### src/rtl/noc_rr_xbar_if.sv
// Handshake bundle between the CPU ports and noc_rr_xbar.
// master = CPU side, slave = crossbar side.
interface noc_rr_xbar_if #(
    parameter int unsigned CPU_NB = 4,
    parameter int unsigned DATA_W = 64
);
    logic [CPU_NB-1:0]             data_cpu_to_noc_rdy;
    logic [CPU_NB-1:0]             data_cpu_to_noc_vld;
    logic [CPU_NB-1:0][DATA_W-1:0] data_cpu_to_noc;
    logic [CPU_NB-1:0]             data_noc_to_cpu_rdy;
    logic [CPU_NB-1:0]             data_noc_to_cpu_vld;
    logic [CPU_NB-1:0][DATA_W-1:0] data_noc_to_cpu;

    modport master (
        input  data_cpu_to_noc_rdy,
        output data_cpu_to_noc_vld,
        output data_cpu_to_noc,
        output data_noc_to_cpu_rdy,
        input  data_noc_to_cpu_vld,
        input  data_noc_to_cpu
    );

    modport slave (
        output data_cpu_to_noc_rdy,
        input  data_cpu_to_noc_vld,
        input  data_cpu_to_noc,
        input  data_noc_to_cpu_rdy,
        output data_noc_to_cpu_vld,
        output data_noc_to_cpu
    );
endinterface

### src/rtl/noc_rr_xbar.sv
// CPU_NB x CPU_NB crossbar: input FIFOs, per-output round-robin arbiters, output FIFOs.
// Define NOC_STATS_EN to add the drop_cnt / rx_cnt statistics ports.
module noc_rr_xbar #(
    parameter int unsigned CPU_NB    = 4,
    parameter int unsigned DATA_W    = 64,
    parameter int unsigned IN_DEPTH  = 2,
    parameter int unsigned OUT_DEPTH = 4
) (
    input  logic              clk,
    input  logic              rst,
    noc_rr_xbar_if.slave      bus
`ifdef NOC_STATS_EN
    ,
    output logic [31:0]             drop_cnt,
    output logic [CPU_NB-1:0][31:0] rx_cnt
`endif
);
    localparam int unsigned DEST_W = $clog2(CPU_NB);
    localparam int unsigned IN_AW  = $clog2(IN_DEPTH);
    localparam int unsigned OUT_AW = $clog2(OUT_DEPTH);
    localparam int unsigned IN_CW  = IN_AW + 1;
    localparam int unsigned OUT_CW = OUT_AW + 1;
    localparam logic [IN_CW-1:0]  IN_FULL  = IN_CW'(IN_DEPTH);
    localparam logic [OUT_CW-1:0] OUT_FULL = OUT_CW'(OUT_DEPTH);

    logic [DATA_W-1:0] in_mem  [CPU_NB][IN_DEPTH];
    logic [IN_AW-1:0]  in_wp   [CPU_NB];
    logic [IN_AW-1:0]  in_rp   [CPU_NB];
    logic [IN_CW-1:0]  in_cnt  [CPU_NB];

    logic [DATA_W-1:0] out_mem [CPU_NB][OUT_DEPTH];
    logic [OUT_AW-1:0] out_wp  [CPU_NB];
    logic [OUT_AW-1:0] out_rp  [CPU_NB];
    logic [OUT_CW-1:0] out_cnt [CPU_NB];

    logic [DEST_W-1:0] ptr       [CPU_NB];
    logic [DEST_W-1:0] grant_idx [CPU_NB];
    logic [DATA_W-1:0] in_head   [CPU_NB];
    logic [DEST_W-1:0] in_dest   [CPU_NB];

    logic [CPU_NB-1:0] in_ne;
    logic [CPU_NB-1:0] in_rdy;
    logic [CPU_NB-1:0] in_push;
    logic [CPU_NB-1:0] in_pop;
    logic [CPU_NB-1:0] in_drop;
    logic [CPU_NB-1:0] out_ne;
    logic [CPU_NB-1:0] out_push;
    logic [CPU_NB-1:0] out_pop;

    // Input side: head decode, ready from the registered count only.
    always_comb begin
        for (int unsigned i = 0; i < CPU_NB; i++) begin
            in_ne[i]   = (in_cnt[i] != '0);
            in_rdy[i]  = (in_cnt[i] < IN_FULL);
            in_head[i] = in_mem[i][in_rp[i]];
            in_dest[i] = in_head[i][DATA_W-1 -: DEST_W];
            in_drop[i] = in_ne[i] && (32'(in_dest[i]) >= CPU_NB);
            in_push[i] = bus.data_cpu_to_noc_vld[i] && in_rdy[i];
        end
        bus.data_cpu_to_noc_rdy = in_rdy;
    end

    // Output side: registered FIFO head drives the port directly.
    always_comb begin
        for (int unsigned j = 0; j < CPU_NB; j++) begin
            out_ne[j]                  = (out_cnt[j] != '0);
            out_pop[j]                 = out_ne[j] && bus.data_noc_to_cpu_rdy[j];
            bus.data_noc_to_cpu_vld[j] = out_ne[j];
            bus.data_noc_to_cpu[j]     = out_mem[j][out_rp[j]];
        end
    end

    // Each input requests a single output, so per-output arbiters never
    // contend for the same input pop; bad-dest heads are popped unarbitrated.
    always_comb begin
        logic              found;
        logic [DEST_W-1:0] idx;
        found    = 1'b0;
        idx      = '0;
        in_pop   = in_drop;
        out_push = '0;
        for (int unsigned j = 0; j < CPU_NB; j++) begin
            grant_idx[j] = ptr[j];
        end
        for (int unsigned j = 0; j < CPU_NB; j++) begin
            found = 1'b0;
            if (out_cnt[j] < OUT_FULL) begin
                for (int unsigned k = 1; k <= CPU_NB; k++) begin
                    idx = DEST_W'((32'(ptr[j]) + k) % CPU_NB);
                    if (!found && in_ne[idx] && (32'(in_dest[idx]) == j)) begin
                        found        = 1'b1;
                        grant_idx[j] = idx;
                        out_push[j]  = 1'b1;
                        in_pop[idx]  = 1'b1;
                    end
                end
            end
        end
    end

    always_ff @(posedge clk or posedge rst) begin
        if (rst) begin
            for (int unsigned i = 0; i < CPU_NB; i++) begin
                in_wp[i]   <= '0;
                in_rp[i]   <= '0;
                in_cnt[i]  <= '0;
                out_wp[i]  <= '0;
                out_rp[i]  <= '0;
                out_cnt[i] <= '0;
                ptr[i]     <= DEST_W'(CPU_NB - 1);
                for (int unsigned d = 0; d < IN_DEPTH; d++) begin
                    in_mem[i][d] <= '0;
                end
                for (int unsigned d = 0; d < OUT_DEPTH; d++) begin
                    out_mem[i][d] <= '0;
                end
            end
        end else begin
            for (int unsigned i = 0; i < CPU_NB; i++) begin
                if (in_push[i]) begin
                    in_mem[i][in_wp[i]] <= bus.data_cpu_to_noc[i];
                    in_wp[i]            <= in_wp[i] + 1'b1;
                end
                if (in_pop[i]) begin
                    in_rp[i] <= in_rp[i] + 1'b1;
                end
                in_cnt[i] <= in_cnt[i] + IN_CW'(in_push[i]) - IN_CW'(in_pop[i]);
            end
            for (int unsigned j = 0; j < CPU_NB; j++) begin
                if (out_push[j]) begin
                    out_mem[j][out_wp[j]] <= in_head[grant_idx[j]];
                    out_wp[j]             <= out_wp[j] + 1'b1;
                    ptr[j]                <= grant_idx[j];
                end
                if (out_pop[j]) begin
                    out_rp[j] <= out_rp[j] + 1'b1;
                end
                out_cnt[j] <= out_cnt[j] + OUT_CW'(out_push[j]) - OUT_CW'(out_pop[j]);
            end
        end
    end

`ifdef NOC_STATS_EN
    logic [31:0] drop_add;

    always_comb begin
        drop_add = '0;
        for (int unsigned i = 0; i < CPU_NB; i++) begin
            drop_add = drop_add + 32'(in_drop[i]);
        end
    end

    always_ff @(posedge clk or posedge rst) begin
        if (rst) begin
            drop_cnt <= '0;
            rx_cnt   <= '0;
        end else begin
            drop_cnt <= drop_cnt + drop_add;
            for (int unsigned j = 0; j < CPU_NB; j++) begin
                rx_cnt[j] <= rx_cnt[j] + 32'(out_pop[j]);
            end
        end
    end
`endif

endmodule

### src/flat_wrapper.sv
// flat-port wrapper written by rule: the top's interface ports become plain ports
module noc_rr_xbar_flat 
#(
    parameter int unsigned CPU_NB    = 4,
    parameter int unsigned DATA_W    = 64,
    parameter int unsigned IN_DEPTH  = 2,
    parameter int unsigned OUT_DEPTH = 4
)
  (clk, rst, bus_data_cpu_to_noc_rdy, bus_data_cpu_to_noc_vld, bus_data_cpu_to_noc, bus_data_noc_to_cpu_rdy, bus_data_noc_to_cpu_vld, bus_data_noc_to_cpu);
  noc_rr_xbar_if #(.CPU_NB(CPU_NB), .DATA_W(DATA_W)) bus_i ();
  input  logic clk;
  input  logic rst;
  output wire logic [$bits(bus_i.data_cpu_to_noc_rdy)-1:0] bus_data_cpu_to_noc_rdy;
  input wire logic [$bits(bus_i.data_cpu_to_noc_vld)-1:0] bus_data_cpu_to_noc_vld;
  input wire logic [$bits(bus_i.data_cpu_to_noc)-1:0] bus_data_cpu_to_noc;
  input wire logic [$bits(bus_i.data_noc_to_cpu_rdy)-1:0] bus_data_noc_to_cpu_rdy;
  output wire logic [$bits(bus_i.data_noc_to_cpu_vld)-1:0] bus_data_noc_to_cpu_vld;
  output wire logic [$bits(bus_i.data_noc_to_cpu)-1:0] bus_data_noc_to_cpu;
  assign bus_data_cpu_to_noc_rdy = bus_i.data_cpu_to_noc_rdy;
  assign bus_i.data_cpu_to_noc_vld = bus_data_cpu_to_noc_vld;
  assign bus_i.data_cpu_to_noc = bus_data_cpu_to_noc;
  assign bus_i.data_noc_to_cpu_rdy = bus_data_noc_to_cpu_rdy;
  assign bus_data_noc_to_cpu_vld = bus_i.data_noc_to_cpu_vld;
  assign bus_data_noc_to_cpu = bus_i.data_noc_to_cpu;
  noc_rr_xbar #(.CPU_NB(CPU_NB), .DATA_W(DATA_W), .IN_DEPTH(IN_DEPTH), .OUT_DEPTH(OUT_DEPTH)) u_core (.clk(clk), .rst(rst), .bus(bus_i));
endmodule
### config.mk
export PLATFORM = ihp-sg13g2
export DESIGN_NAME = noc_rr_xbar_flat
export DESIGN_NICKNAME = d
export VERILOG_FILES = /design/src/rtl/noc_rr_xbar_if.sv /design/src/rtl/noc_rr_xbar.sv /design/src/flat_wrapper.sv
export SDC_FILE = /design/constraint.sdc
export NUM_CORES = 2
export LEC_CHECK = 0
export ABC_CLOCK_PERIOD_IN_PS = 30100
export BUFFER_PORTS_ARGS = -buffer_cell sg13g2_buf_2
export CAP_MARGIN = 30
export CORE_UTILIZATION = 35
export DETAILED_ROUTE_END_ITERATION = 7
export HOLD_SLACK_MARGIN = 0.06
export SETUP_SLACK_MARGIN = 0.1
export SLEW_MARGIN = 20
export SYNTH_ARGS = -nofsm -noshare
export SYNTH_HDL_FRONTEND = slang
export SYNTH_SLANG_ARGS = --single-unit
### constraint.sdc
create_clock -name clk -period 30.1 [get_ports clk]
set_input_delay 3.01 -clock clk [delete_from_list [all_inputs] [get_ports clk]]
set_output_delay 3.01 -clock clk [all_outputs]
set_load 0.005 [all_outputs]
# After elaboration in Yosys (flattened, before gate mapping)
# Cells that the tools add are included.
dict set report totals {
  reg_bits 1588
  inputBits 266
  output_inout_bits 264
  word_cells 595
}
dict set report op_classes {
  n_addsub 48
  order_cmp 84
  n_eq_ne 12
  muxes 264
  bitwise_logic 51
  reduce_logical 84
}
# op n
set op_table {}
lappend op_table {{$mux 64} 36}
lappend op_table {{$bmux 64 s2} 8}
lappend op_table {{$bwmux 256} 4}
lappend op_table {{$bwmux 128} 4}
lappend op_table {{$demux 64 s2} 4}
lappend op_table {{$demux 64 s1} 4}
lappend op_table {{$mux 4} 32}
lappend op_table {{$mux 2} 52}
lappend op_table {{$ge 3x3->1 const B} 28}
lappend op_table {{$not 2->3} 28}
lappend op_table {{$mux 1} 72}
lappend op_table {{$bmux 2 s2} 16}
lappend op_table {{$logic_and 1x1->1} 60}
lappend op_table {{$or 4x4->4} 15}
lappend op_table {{$lt 2x3->1 const B} 16}
lappend op_table {{$add 2x1->2 const B} 16}
lappend op_table {{$bmux 1 s2} 16}
lappend op_table {{$demux 1 s2} 16}
lappend op_table {{$ge 2x1->1 const B} 16}
lappend op_table {{$add 2x2->2 const B} 8}
lappend op_table {{$eq 2x2->1 const B} 8}
lappend op_table {{$ge 2x2->1 const B} 8}
lappend op_table {{$not 1->2} 8}
lappend op_table {{$add 3x1->3} 4}
lappend op_table {{other kinds (13)} 64}

# Depth between registers and ports, before layout
dict set report depth {
  word_depth 63
  ltp_mapped 18
  ltp_nobuf 9
}

# Least setup slack after synthesis
# No wires, ideal clock.
dict set report synth_path {
  path_type {register to output}
  start {register u_core.out_rp[4] (netlist bit)}
  end {output bus_data_noc_to_cpu[100]}
  arrival_time_ps 1172
  required_time_ps 27090
  path_slack_ps 25918
  stages_incl_launch_ff 5
  path_buffers 3
  cell_sequence {dfrbpq_1 buf_1 buf_1 buf_1 mux4_1}
}
dict set report synth_via {
  elab_chain_cells 4
}
# element line_no
set synth_lines {}
lappend synth_lines {{from (decl)} noc_rr_xbar.sv:33} ;# logic [OUT_AW-1:0] out_rp [CPU_NB];
lappend synth_lines {{from (signal, indexed assignment)} noc_rr_xbar.sv:136} ;# out_rp[j] <= out_rp[j] + 1'b1;
lappend synth_lines {{$not 2->3 (not written as such)} noc_rr_xbar.sv:69} ;# bus.data_noc_to_cpu[j] = out_mem[j][out_rp[j]];
lappend synth_lines {{$bmux 64 s2} noc_rr_xbar.sv:69}
lappend synth_lines {{$mux 64 (not written as such) (2 in a row)} noc_rr_xbar.sv:69}
lappend synth_lines {{to (decl)} flat_wrapper.sv:18} ;# output wire logic [$bits(bus_i.data_noc_to_cpu)-1:0] bus_data_noc_to_cpu;
# Every way passes these cells. The select of a mux whose other input is x is not followed.

# Worst setup path after layout
dict set report layout_path {
  start {register u_core.out_rp[6] (netlist bit)}
  end {output bus_data_noc_to_cpu[45]}
}
# Same word-level chain as after synthesis.

==> results.md <==
* GPL Wtd Cong at 0.553
* Yosys top cell by area: dfrbpq_1
* Cell mode on critical path: buf_1
* Fin cells at between 9000 and 10000
* Via/cell ratio at approximately 7.8
* I/O pin count at 530
* Crit-path slowest cell: buf_1
* Final Critical Period at just over 6 ns
* Core ar. at between 400000 and 500000 sq um
* Worst hold slack at roughly 0.27 ns
* WL final at about 470 mm
* Largest net degree at the start of global routing at 17
* CP endpoint kind: primary output
* Crit Path Class: flop to primary output
* Final HPWL DP at 387 mm
* PostCTS Resize Cnt at 0
* Leading cell type in the layout, fill and taps excluded: dfrbpq_1
* Via Count at 74200
* Top delay family on crit path: buffers and inverters
* Worst EP required at 27.09 ns
* # Taps at 0
* Num rows at 179
* Synth Instances at 8832
* Final setup vio count at 0
* Worst-Skew Late Latency at ~0.46 ns
* DRC at 0
* Port bufs at roughly 530
* Critical Path AT at 3.06 ns
* Max-fanout violation count at 2
* Final slew viol count at 0
* Distinct cell type count after synthesis at 41
* #FFs+latches synth at 1588
* Sequential area share after synthesis at 0.481
* Count of final hold-check violations at 0
* Routed length per instance at 49.5 um
* Cell Area, Synth at between 150000 and 200000 sq um
* CTS Buf Count at 248
* Hold-fix buffers, CTS at 0
* Die W at between 700 and 800 um
* Number of fill cells at 27800
* Failing checks: fanout limit
* Reg2reg path depth at 11
* Final period util at 0.202
* Buf/Inv on CP at 6
* Outcome: finished, violations left
* Setup TNS at 0 ns
* Initial antenna violation count at 41
* Post-synth top area share at 0.481
* First-pass GRT wire length at 647 mm
* CP max stage delay at 0.40 ns
* Clock Tree Root: buf_16
* Post-CTS Setup Repair Bufs at 0
* Post-Place Cells at 9215
* Antenna Nets Post-Route at 0
* RSZ-0062 raised after global routing: no
* P&R area growth vs syn at 6.79%
* Dominant cells by area after synthesis: dfrbpq_1, mux2_1, o21ai_1
* Crit path launch type: flop
* GRT Util Overall at 0.113
* Initial DRC Count at 6377
* Die area at 511000 sq um
* Fmax at between 0.15 and 0.2 GHz
* Clock-pin slew on the worst setup and hold paths at 0.03 ns
* Layout Nets at 9731
* Vias in the first global route at just over 70000
* H-tree levels at 5
* Fin util at 0.376
* Total gr overflow at 0
* Max cap viols at 0
* CTS Buffer Depth at 4
* Ys Warns at 1
* Critical path depth in cells at 7
* Clock sink count at between 1500 and 2000
* Worst-path fanout max at 8
* Relative slew slack at 0.608
* Worst slew pin tran at roughly 1 ns
* DRT Pass-1 Iters at 5
* Commonest cells after routing, fill and taps aside: dfrbpq_1, o21ai_1, buf_1, nand2_1, mux2_1
* CTS tree: done
* Share of layout cells above drive strength 1 at 0.0856
* Hold depth at 1
* Clock skew at around 0.023 ns
* Initial Utilization at 0.352
* Hold Path Class: flop to flop
* Syn_nets at 9098
* Worst path cell trace: buf_1, buf_1, buf_1, buf_1, buf_1, mux4_1, buf_2
* Post-Syn Area per Cell at about 18 sq um
* Die Y at between 700 and 800 um
## synthesized netlist by cell type, drive strengths merged
| cell type | number |
|---|---|
| xor2 | 7 |
| inv | 158 |
| nand3 | 21 |
| nor2b | 265 |
| nor4 | 9 |
| nand3b | 9 |
| a21o | 320 |
| and3 | 7 |
| or2 | 22 |
| buf | 1419 |
| nor3 | 83 |
| nand4 | 11 |
| a21oi | 461 |
| nand2b | 88 |
| or3 | 5 |
| and2 | 26 |
| xnor2 | 33 |
| o21ai | 1345 |
| mux4 | 318 |
| or4 | 5 |
| a221oi | 197 |
| nand2 | 839 |
| and4 | 5 |
| dfrbpq | 1588 |
| a22oi | 510 |
| mux2 | 716 |
| nor2 | 365 |
## path summary, 6_finish.rpt
path                       slack (ns)                       to                start
min in group asynchronous        3.17       u_core.in_mem[396]                  rst
min                              0.27      u_core.out_mem[895]  u_core.out_mem[895]
max in group asynchronous       24.57       u_core.in_mem[441]                  rst
max                             24.03  bus_data_noc_to_cpu[45]     u_core.out_rp[6]
max reg2reg                     25.98      u_core.out_mem[402]      u_core.in_rp[1]
min reg2reg                      0.27      u_core.out_mem[895]  u_core.out_mem[895]
## worst reg2reg max path, stage by stage, from the launching register on
cell	delay, ns
dfrbpq_1	0.22
buf_1	0.21
nand2_1	0.10
nand4_1	0.37
o21ai_1	0.18
a221oi_1	0.10
o21ai_1	0.77
buf_1	0.57
buf_1	0.38
buf_1	0.44
mux4_1	0.49
o21ai_1	0.16
## cell type report
type	instances	area, sq um	share of cell area
clock buffers	255	11600	0.0669
inverters	158	867	0.00502
multi-input cells	5667	68600	0.397
repair buffers	1802	14000	0.0812
diodes	4	21.8	0.000126
clock inverters	2	14.5	0.0000840
flip-flops and latches	1588	77800	0.450
## per-stage QoR
step,setup slack [ns],cell area [sq um]
3_5_place_dp,24.05,161000
6_report,24.03,173000
5_1_grt,23.73,173000
2_1_floorplan,0.328,162000
4_1_cts,23.85,173000
3_3_place_gp,24.13,161000
## cell families (layout without fill, tap and decap cells)
kind of cell	count (synthesis)	after routing	synth area share
compound gates	2833	2833	0.178
xor+xnor	40	40	0.00359
buf+inv	1577	2217	0.0959
flops	1588	1588	0.481
mux	1034	1034	0.155
other cells	0	4	0
simple gates	1760	1760	0.0867
## sequential cells by signal (all words and copies together), names as in the netlist
register        cells
u_core.in_cnt       8
u_core.in_mem     512
u_core.in_rp        4
u_core.in_wp        4
u_core.out_cnt     12
u_core.out_mem   1024
u_core.out_rp       8
u_core.out_wp       8
u_core.ptr          8
## routing by layer
metal	track usage	vias up	wire length [um]
Metal5	0.00163	-	3570
Metal4	0.0126	207	34900
Metal3	0.184	3917	209000
Metal2	0.261	36100	221000
Metal1	-	34000	-
Power is left out: the tool's default activity adds up to more than one toggle a clock period on the data nets, which glitch-free logic cannot reach.
